--- src/rtl/dfr_pkg.sv ---
// Shared arbiter types: FSM states, requester indices and index-width helper.
// Optional round-robin arbitration is enabled by DFR_ARB_ROUND_ROBIN_EN.
package dfr_pkg;

  typedef enum logic {
    IDLE   = 1'b0,
    LOCKED = 1'b1
  } arb_state_e;

  localparam int REQ_RES_WR = 0;
  localparam int REQ_MM_RD  = 1;
  localparam int REQ_HOST   = 2;

  function automatic int idx_w(input int n);
    return (n > 1) ? $clog2(n) : 1;
  endfunction

endpackage

--- src/rtl/dfr_prio_pick.sv ---
// Circular priority picker: first eligible request at or after start_i.
// Eligible means requested and not masked; result is one-hot or zero.
module dfr_prio_pick
  import dfr_pkg::*;
#(
  parameter int N  = 3,
  parameter int IW = idx_w(N)
) (
  input  logic [N-1:0]  req_i,
  input  logic [N-1:0]  mask_i,
  input  logic [IW-1:0] start_i,
  output logic [N-1:0]  gnt_o
);

  logic [N-1:0] elig;

  assign elig = req_i & ~mask_i;

  // Walk farthest-to-nearest so the nearest eligible index wins.
  always_comb begin
    int s;
    s     = 0;
    gnt_o = '0;
    for (int k = N - 1; k >= 0; k--) begin
      s = (int'(start_i) + k) % N;
      if (elig[s]) begin
        gnt_o    = '0;
        gnt_o[s] = 1'b1;
      end
    end
  end

endmodule

--- src/rtl/dfr_mem_arbiter.sv ---
// Single-port BRAM arbiter with lockable bursts and burst-length fairness.
// Define DFR_ARB_ROUND_ROBIN_EN for round-robin instead of fixed priority.
module dfr_mem_arbiter
  import dfr_pkg::*;
#(
  parameter int NUM_REQ    = 3,
  parameter int ADDR_WIDTH = 14,
  parameter int DATA_WIDTH = 32,
  parameter int MAX_BURST  = 16
) (
  input  logic                          S_AXI_ACLK,
  input  logic                          S_AXI_ARESETN,
  input  logic [NUM_REQ-1:0]            req,
  input  logic [NUM_REQ-1:0]            lock,
  input  logic [NUM_REQ-1:0]            we,
  input  logic [NUM_REQ*ADDR_WIDTH-1:0] addr,
  input  logic [NUM_REQ*DATA_WIDTH-1:0] wdata,
  output logic [NUM_REQ-1:0]            gnt,
  output logic [NUM_REQ-1:0]            rvalid,
  output logic [DATA_WIDTH-1:0]         rdata,
  output logic                          mem_en,
  output logic                          mem_we,
  output logic [ADDR_WIDTH-1:0]         mem_addr,
  output logic [DATA_WIDTH-1:0]         mem_din,
  input  logic [DATA_WIDTH-1:0]         mem_dout,
  output logic                          locked
);

  localparam int IW = idx_w(NUM_REQ);
  localparam int CW = $clog2(MAX_BURST + 1);
  localparam logic [CW-1:0] CMAX = CW'(MAX_BURST);
  localparam logic [CW-1:0] ONE  = CW'(1);

  arb_state_e         state_q, state_d;
  logic [IW-1:0]      owner_q, owner_d;
  logic [CW-1:0]      cnt_q, cnt_d;
  logic [NUM_REQ-1:0] mask_q, mask_d;
  logic [NUM_REQ-1:0] rvalid_q;
  logic [NUM_REQ-1:0] pick_gnt;
  logic [IW-1:0]      pick_idx;
  logic [IW-1:0]      start;
  logic               hold;

`ifdef DFR_ARB_ROUND_ROBIN_EN
  logic [IW-1:0] rr_ptr_q, rr_ptr_d;

  assign start = rr_ptr_q;

  // Round-robin pointer: one past the last requester won in arbitration.
  always_ff @(posedge S_AXI_ACLK or negedge S_AXI_ARESETN) begin
    if (!S_AXI_ARESETN) rr_ptr_q <= '0;
    else                rr_ptr_q <= rr_ptr_d;
  end
`else
  assign start = '0;
`endif

  dfr_prio_pick #(
    .N  (NUM_REQ),
    .IW (IW)
  ) u_pick (
    .req_i   (req),
    .mask_i  (mask_q),
    .start_i (start),
    .gnt_o   (pick_gnt)
  );

  // Encode the picked one-hot grant as an index.
  always_comb begin
    pick_idx = '0;
    for (int i = 0; i < NUM_REQ; i++)
      if (pick_gnt[i]) pick_idx = IW'(i);
  end

  assign hold = (state_q == LOCKED) && req[owner_q] &&
                lock[owner_q] && (cnt_q < CMAX);

  // Grant and next-state: owner keeps the port, else arbitrate fresh.
  always_comb begin
    state_d = IDLE;
    owner_d = owner_q;
    cnt_d   = '0;
    mask_d  = '0;
    gnt     = '0;
`ifdef DFR_ARB_ROUND_ROBIN_EN
    rr_ptr_d = rr_ptr_q;
`endif
    if (hold) begin
      gnt[owner_q] = 1'b1;
      if ((cnt_q + ONE) >= CMAX) begin
        mask_d = gnt;
      end else begin
        state_d = LOCKED;
        cnt_d   = cnt_q + ONE;
      end
    end else if (|pick_gnt) begin
      gnt = pick_gnt;
`ifdef DFR_ARB_ROUND_ROBIN_EN
      if (pick_idx == IW'(NUM_REQ - 1)) rr_ptr_d = '0;
      else                              rr_ptr_d = pick_idx + IW'(1);
`endif
      if (lock[pick_idx]) begin
        owner_d = pick_idx;
        if (MAX_BURST <= 1) begin
          mask_d = pick_gnt;
        end else begin
          state_d = LOCKED;
          cnt_d   = ONE;
        end
      end
    end
  end

  // Route the granted requester's slice onto the BRAM port.
  always_comb begin
    mem_addr = '0;
    mem_din  = '0;
    mem_we   = 1'b0;
    for (int i = 0; i < NUM_REQ; i++) begin
      if (gnt[i]) begin
        mem_addr = addr[i*ADDR_WIDTH +: ADDR_WIDTH];
        mem_din  = wdata[i*DATA_WIDTH +: DATA_WIDTH];
        mem_we   = we[i];
      end
    end
  end

  assign mem_en = |gnt;
  assign rvalid = rvalid_q;
  assign rdata  = mem_dout;
  assign locked = (state_q == LOCKED);

  // Arbiter state and one-cycle-delayed read strobes.
  always_ff @(posedge S_AXI_ACLK or negedge S_AXI_ARESETN) begin
    if (!S_AXI_ARESETN) begin
      state_q  <= IDLE;
      owner_q  <= '0;
      cnt_q    <= '0;
      mask_q   <= '0;
      rvalid_q <= '0;
    end else begin
      state_q  <= state_d;
      owner_q  <= owner_d;
      cnt_q    <= cnt_d;
      mask_q   <= mask_d;
      rvalid_q <= gnt & ~we;
    end
  end

endmodule

--- config.mk ---
export PLATFORM = asap7
export DESIGN_NAME = dfr_mem_arbiter
export DESIGN_NICKNAME = d
export VERILOG_FILES = /design/src/rtl/dfr_pkg.sv /design/src/rtl/dfr_prio_pick.sv /design/src/rtl/dfr_mem_arbiter.sv
export SDC_FILE = /design/constraint.sdc
export NUM_CORES = 1
export LEC_CHECK = 0
export BUFFER_PORTS_ARGS = -buffer_cell BUFx4_ASAP7_75t_R
export CAP_MARGIN = 25
export CORE_MARGIN = 0.5
export CORE_UTILIZATION = 30
export CORNER = WC
export DETAILED_ROUTE_END_ITERATION = 12
export GPL_TIMING_DRIVEN = 1
export PLACE_DENSITY_LB_ADDON = 0.15
export SYNTH_ARGS = -nofsm -noshare
export SYNTH_HDL_FRONTEND = slang
export SYNTH_SLANG_ARGS = --single-unit
--- constraint.sdc ---
# times in ps, capacitances in fF
create_clock -name S_AXI_ACLK -period 550 [get_ports S_AXI_ACLK]
set_input_delay 27.5 -clock S_AXI_ACLK [delete_from_list [all_inputs] [get_ports S_AXI_ACLK]]
set_output_delay 27.5 -clock S_AXI_ACLK [all_outputs]
set_load 10 [all_outputs]
==> metrics, run 1 <==
ant diodes=0; Final nets=530; DR pass1 iterations=4; leading area contributor after synthesis=AO222x2; beginning of the critical path=owner_q[1]$_DFFE_PN0P_; Switching Fraction=48.4%; placed cell area=42.2 sq um; first-pass GRT wire length=1250 um; global router's overall resource usage=10.7%; Final min period=589 ps; fraction of registers with async set/reset=100%; row cnt=31; PortBufs=203; Mean Syn Cell Area=0.137 sq um; Vias=2809; Hold Path Class=input port to register; Placer Congestion=0.598; power per cell area=4570 mW/mm^2; hold_sp=we[2]; I/O pin cnt=268; DR DRC count=0; pin count of the biggest net entering global routing=31; H-Tree Depth=1; footprint of the multi-input gates=12.7 sq um; hold_ws=8.27 ps; WL/cell=2.13 um; Root Buffer=BUFx2; worst skew pair latency=62 ps; CTS sink cnt=13; post-route cell area=45.2 sq um; initial core utilization=31.4%; fin worst setup slack=-39.0 ps; filler instances=364; DIE AREA=93.6 sq um; maximum vdd drop=0.00102 V; status=finished with violations; most common cell in the netlist=AO222x2; Detail Placement HPWL=739 um; core area=71.9 sq um; vias per cell=6.85; crit path capture type=output port; fin crit share=107%; Synth top area share=36.4%; critical path data required time=523 ps; Hold Fails Final Rpt=0; post-route ant nets=0; sw power=0.100 mW; Clock Pin Slew Worst Setup and Hold Paths=40 ps; library cells used by synthesis=24; kind of start point of the critical path=register; share of cells above drive strength 1=81.9%; skew final=6.66 ps; Initial DRC Count=51; Max clock buf depth=2; f_max=1.70 GHz; most area-consuming cells after synthesis=AO222x2 36%, DFFASRHQNx1 22%, BUFx2 11%; worst path arrival time=562 ps; Post-Syn Instances=165; Worst slew margin=72.0%; Num CTS Buffers=3; Critical R2R Launch=owner_q[1]$_DFFE_PN0P_; clock share of power=8.4%; Die X=9.67 um; Die Y=9.67 um; drt total wl=872 um; Worst Max-Slew Pin Slew=89.5 ps; TritonCTS clock tree=built; Cell Int Power=0.106 mW; Final Max Tran Viols=0; Seq/Total Area, Yosys=21.8%; vias in the first global route=2592; failing checks=setup timing; synth cell count leaders=47 x AO222x2, 33 x BUFx2, 13 x DFFASRHQNx1; RSZ-0062 raised after global routing=yes; Comb power frac=82.4%; P_leak=619 nW; top_reg_cell synth=DFFASRHQNx1; synth warn=1; register area=4.93 sq um; final-report setup violation count=48; flops & latches, synth=13; Area Growth Syn to Fin=100%; Syn Std Cell Area=22.6 sq um; CP max FO=30; Reg power frac=9.1%; total gr overflow=0; Setup CP Type=register to output port; Max Cap Viol=0
## stage by stage
stage                     worst slack [ps]  power [mW]  instances  util [%]  setup TNS [ps]
after floorplan                       19.7       0.138        177         -               0
after global placement                22.7       0.175        402      58.7               0
after detailed placement              14.0       0.175        402      58.7               0
after CTS                            -34.6       0.208        410      62.9           -1443
after global routing                 -55.8       0.212        410      63.0           -2454
final                                -39.0       0.207        410      63.0           -1555
## flip-flops by register name, indices dropped and copies added (netlist names)
signal,flops
cnt_q,4
locked,1
owner_q,2
rvalid,3
mask_q,3
## worst paths after layout
path / to / slack (ps) / depth (start not counted)
worst max-delay path: mem_din[14] / -39 / 8
worst min-delay path: rvalid[2]$_DFF_PN0_ / 8 / 3
worst max register to register: rvalid[2]$_DFF_PN0_ / 79 / 7
worst min register to register: cnt_q[2]$_DFF_PN0_ / 105 / 2
max in group asynchronous: rvalid[1]$_DFF_PN0_ / 501 / 3
min in group asynchronous: cnt_q[0]$_DFF_PN0_ / 17 / 3
## layout make-up
cell class	count	share of cell area (%)
clock buffer	4	0.935
inverter	10	0.967
multi-input combinational	92	28.2
sequential	13	10.9
tap	62	4.00
tie	13	1.26
timing repair buffer	216	53.8
## repair_timing
item / in CTS / in global routing
hold buffers: 2 / 0
resized for setup: 98 / 1
hold endpoints to repair: 13 / 0
cloned: 0 / 0
setup buffers: 2 / 0
endpoints found under the setup margin: 51 / 51
## kinds of logic (layout without fill, tap and decap cells)
| group | Yosys count | after routing | synth area share (%) |
|---|---|---|---|
| other | 1 | 13 | 0.194 |
| AO/OA/AOI/OAI | 62 | 62 | 43.9 |
| buffers and inverters | 59 | 230 | 21.5 |
| XOR/XNOR | 2 | 2 | 1.42 |
| AND/OR/NAND/NOR | 28 | 28 | 11.2 |
| flip-flops | 13 | 13 | 21.8 |
## routing by layer
metal | global-route usage, % | wire (um)
M5 | 7.22 | 127
M7 | 0 | 0
M6 | 0.758 | 5
M3 | 18.9 | 352
M4 | 3.07 | 133
M2 | 23.3 | 254
## power groups by stage
stage	sequential, mW	clock [mW]	combinational [mW]
after CTS	0.0189	0.0176	0.171
after global placement	0.0194	0	0.155
final	0.0189	0.0174	0.171
after floorplan	0.0197	0	0.119
after global routing	0.0191	0.0183	0.175
after detailed placement	0.0195	0	0.155
## cells in the final DEF, fill, tap and decap left out, drive strengths merged
cell type and n:
AO21 7, BUF 220, OA21 2, TIEHI 13
AOI221 1, AND3 7, AND2 8, AO222 47
NAND2 5, XOR2 2, AO22 1, INV 10
OR3 2, OA211 1, DFFASRHQN 13, NOR2 2
AND4 4, OAI21 3
## worst max-delay path, cell delays in order, from the launching register on
cell and delay (ps):
DFFASRHQNx1 121, BUFx3 44, AO21x1 31, OA211x2 64, AND3x1 33, AO21x2 43
BUFx10 45, AO222x2 72, BUFx6f 39
No activity file was read; power rests on OpenSTA's default activity.
==> run 2, diff against run 1 <==
- PLACE_DENSITY: default -> 0.79
- PLACE_DENSITY_LB_ADDON: 0.15 -> default
==> run 2 against run 1 <==
- the flow still finishes with violations (setup timing)
- clock power shrank 29%
- combinational power grew 3%
- cell count grew 2.4%
- utilization grew 1.8 points
==> metrics, run 2 (synthesis gave the netlist of run 1 again) <==
final std cells w/o fill=420; Tot Pwr=0.207 mW; crit path capture type=output port; Max clock buf depth=2; Final min period=576 ps; worst skew pair latency=60 ps; Initial DRC Count=75; DIE AREA=93.6 sq um; f_max=1.74 GHz; register area=4.93 sq um; vias per cell=6.85; core area=71.9 sq um; Die X=9.67 um; placed cell area=42.4 sq um; Root Buffer=BUFx2; row cnt=31; post-route cell area=46.5 sq um; failing checks=setup timing; fin worst setup slack=-25.6 ps; cells along the critical path=BUFx3 > AO21x1 > OA211x2 > AND3x1 > AO21x2 > BUFx3 > AO222x2 > BUFx6f; CP max stage cell=DFFASRHQNx1; DR DRC count=0; CTS sink cnt=13; skew final=4.29 ps; kind of start point of the critical path=register; critical path data required time=523 ps; slowest stage delay, CP=114 ps; Worst Max-Slew Pin Slew=91.8 ps; footprint of the multi-input gates=12.8 sq um; Max Cap Viol=0; PortBufs=203; Hold Path Class=input port to register; most frequent cells in the layout=155 x BUFx4, 56 x BUFx6f, 47 x AO222x2; Clock Pin Slew Worst Setup and Hold Paths=35 ps; hold_sp=we[1]; share of cells above drive strength 1=82.4%; vias in the first global route=2861; CP max FO=5; Hold Fails Final Rpt=0; first-pass GRT wire length=1310 um; Area Growth Syn to Fin=106%; global router's overall resource usage=11.5%; post-route ant nets=0; dpl ws=22.2 ps; commonest non-fill, non-tap cell in the layout=BUFx4; Inst Count DP=405; fin util=64.7%; crit-path most repeated cell=BUFx3; hold_ws=5.98 ps; status=finished with violations; Die Y=9.67 um; Final Max Tran Viols=0; H-Tree Depth=1; drt total wl=938 um; P_leak=655 nW; power per cell area=4460 mW/mm^2; Detail Placement HPWL=769 um; ant diodes=0; final-report setup violation count=48; TNS Setup=-1028 ps; TritonCTS clock tree=built; filler instances=372; total gr overflow=0; beginning of the critical path=owner_q[1]$_DFFE_PN0P_; Placer Congestion=0.578; Num CTS Buffers=3; fin crit share=105%; Worst slew margin=71.3%; maximum vdd drop=0.00129 V; RSZ-0062 raised after global routing=yes; WL/cell=2.23 um; Setup CP Type=register to output port; worst path arrival time=548 ps; DR pass1 iterations=2; Most flops, register=cnt_q; Vias=2876; pin count of the biggest net entering global routing=31; Largest register FFs=4; I/O pin cnt=268; initial core utilization=31.4%; Critical R2R Launch=owner_q[1]$_DFFE_PN0P_; Final nets=540
==> run 2: cell types whose count changed in the layout (fill, tap and decap cells not counted), sizes merged <==
cell and change:
BUF +9, AO21 +1
==> run 2: final timing paths <==
kind                                        to  slack (ps)  cells after the start
max                                mem_din[20]         -26                      8
min                        rvalid[1]$_DFF_PN0_           6                      3
max reg2reg                rvalid[1]$_DFF_PN0_          82                      8
min reg2reg                 cnt_q[2]$_DFF_PN0_         102                      2
max in group asynchronous  mask_q[2]$_DFF_PN0_         500                      3
min in group asynchronous   cnt_q[2]$_DFF_PN0_          21                      3
==> run 2: metal layers <==
| layer | up-vias | wire (um) | track usage (%) |
|---|---|---|---|
| M1 | 1033 | - | - |
| M2 | 1388 | 265 | 21.0 |
| M3 | 268 | 405 | 22.7 |
| M4 | 171 | 130 | 4.15 |
| M5 | 16 | 129 | 7.92 |
| M6 | 0 | 6 | 0.985 |
| M7 | - | 0 | 0 |
==> run 2: what timing repair did <==
item,in CTS,in global routing
hold buffers,2,0
resized for setup,119,0
setup endpoints to repair,48,50
setup buffers,3,0
gates cloned,6,0
hold endpoints to repair,13,0
pin swaps,2,0
==> run 2: power breakdown <==
| group | switching [mW] | total (mW) | internal [mW] |
|---|---|---|---|
| registers | 0.00150 | 0.0187 | 0.0172 |
| logic | 0.0930 | 0.176 | 0.0826 |
| clock network | 0.00668 | 0.0124 | 0.00573 |
| total | 0.101 | 0.207 | 0.105 |
==> run 2: area by class of cell <==
cell class | count | area share (%)
Multi-Input combinational cell | 93 | 27.6
Inverter | 10 | 0.940
Clock buffer | 4 | 0.627
Timing Repair Buffer | 225 | 55.1
Sequential cell | 13 | 10.6
Tap cell | 62 | 3.89
Tie cell | 13 | 1.22
==> run 2: critical path: cells and delay by family (launching register included) <==
family / cells / cell delay [ps]
and+or+nand+nor: 1 / 34
DFF: 1 / 114
AOI/OAI and AO/OA: 4 / 218
buffers and inverters: 3 / 120
==> run 3, diff against run 2 <==
- PLACE_DENSITY: 0.79 -> 0.78
==> run 3 against run 2 <==
- the run still ends with setup timing unresolved
- hold slack lost 0.39 ps
- sequential power is essentially flat
- clock-buffer cell count is the same
- clock skew shrank 0.14 ps
- via count shrank 0.56%
- setup slack lost 17 ps
- die area is the same
- routed wire length shrank 0.32%
- flip-flop and latch count is the same
- critical path type unchanged
- critical endpoint is now mem_addr[10]
- largest cell class unchanged
==> metrics, run 3 (synthesis gave the netlist of run 1 again) <==
commonest non-fill, non-tap cell in the layout=BUFx4; Worst slew margin=71.4%; r2r setup slk=96 ps; CTS sink cnt=13; Detail Placement HPWL=770 um; ant diodes=0; P_leak=640 nW; Max Cap Viol=0; power per cell area=4490 mW/mm^2; row cnt=31; placed cell area=42.3 sq um; fin worst setup slack=-42.1 ps; fin crit share=108%; reg2reg end=rvalid[2]$_DFF_PN0_; WHS Path Cells=3; TNS Setup=-1694 ps; DR pass1 iterations=3; Area Growth Syn to Fin=105%; filler instances=358; first-pass GRT wire length=1320 um; failing checks=setup timing; Inst Count DP=403; vias in the first global route=2852; vias per cell=6.88; initial core utilization=31.4%; WL/cell=2.25 um; Worst Max-Slew Pin Slew=91.6 ps; Hold Fails Final Rpt=0; Die Y=9.67 um; slowest stage delay, CP=119 ps; Hold Path End=rvalid[1]$_DFF_PN0_; TritonCTS clock tree=built; core area=71.9 sq um; crit path capture type=output port; f_max=1.69 GHz; Largest register FFs=4; final std cells w/o fill=416; PortBufs=203; final-report setup violation count=48; I/O pin cnt=268; Most flops, register=cnt_q; total gr overflow=0; maximum vdd drop=0.00111 V; cells along the critical path=AND2x2 > AO21x1 > OA211x2 > AND4x1 > AO21x2 > BUFx6f > AO222x2 > BUFx6f; global router's overall resource usage=11.5%; Root Buffer=BUFx2; post-route ant nets=0; worst path arrival time=565 ps; most frequent cells in the layout=153 x BUFx4, 58 x BUFx6f, 47 x AO222x2; Clock Pin Slew Worst Setup and Hold Paths=35 ps; share of cells above drive strength 1=82.5%; Num CTS Buffers=3; pin count of the biggest net entering global routing=31; register area=4.93 sq um; hold_ws=5.59 ps; Hold Path Class=input port to register; CP bufs+invs=2; DIE AREA=93.6 sq um; crit-path most repeated cell=BUFx6f; status=finished with violations; CP max FO=9; Top delay family on crit path=compound AO/OA/AOI/OAI gates; drt total wl=935 um; Placer Congestion=0.553; fin util=64.3%; post-route cell area=46.2 sq um; Final nets=536; Max clock buf depth=2; Final min period=592 ps; skew final=4.15 ps; footprint of the multi-input gates=12.9 sq um; Final Max Tran Viols=0; Critical R2R Launch=owner_q[1]$_DFFE_PN0P_; CP max stage cell=DFFASRHQNx1; worst skew pair latency=60 ps; Setup CP Type=register to output port; RSZ-0062 raised after global routing=yes; hold_sp=we[1]; H-Tree Depth=1; dpl ws=12.4 ps; Tot Pwr=0.207 mW; Reg2Reg Depth=7; critical path data required time=523 ps; kind of start point of the critical path=register; Die X=9.67 um; Initial DRC Count=114; DR DRC count=0; Vias=2860
==> run 3: cell type report <==
| class | instances | area share (%) |
|---|---|---|
| clock buffer | 4 | 0.631 |
| inverter | 10 | 0.946 |
| multi-input combinational | 93 | 27.9 |
| sequential | 13 | 10.7 |
| tap | 62 | 3.91 |
| tie | 13 | 1.23 |
| timing repair buffer | 221 | 54.7 |
==> run 3: worst register-to-register path: stages (launching register included) <==
cell,delay (ps)
DFFASRHQNx1,119
BUFx2,50
AND2x2,35
AO22x2,56
NAND2x2,39
AO21x2,48
BUFx12f,38
AND2x2,41
==> run 3: per-layer routing <==
metal | global-route usage (%) | vias to the layer above | wire, um
M6 | 0.833 | 4 | 4
M7 | 0 | - | 0
M4 | 4.20 | 165 | 133
M3 | 23.9 | 262 | 420
M2 | 20.7 | 1388 | 261
M5 | 7.03 | 16 | 115
M1 | - | 1025 | -
==> run 3: how the worst max path moves through the flow <==
stage	startpoint	end	depth (start not counted)	slack, ps
floorplan	owner_q[1]$_DFFE_PN0P_	mem_en	8	20
CTS	owner_q[1]$_DFFE_PN0P_	mem_addr[10]	8	-45
global route	owner_q[1]$_DFFE_PN0P_	mem_addr[10]	8	-59
detailed placement	owner_q[1]$_DFFE_PN0P_	mem_din[20]	8	12
global placement	owner_q[1]$_DFFE_PN0P_	mem_din[20]	8	17
finish	owner_q[1]$_DFFE_PN0P_	mem_addr[10]	8	-42
==> run 3: timing repair <==
action,CTS,global route
endpoints found under the hold margin,13,0
setup buffers,1,0
hold buffers,2,0
pin swaps,35,3
endpoints found under the setup margin,51,51
resized for setup,116,8
cloned,6,0
==> run 3: report_power, final <==
part           internal (mW)  switching, mW  leakage, nW
sequential            0.0172        0.00174         26.4
clock                0.00573        0.00677         3.77
combinational         0.0819         0.0934          610
total                  0.105          0.102          640
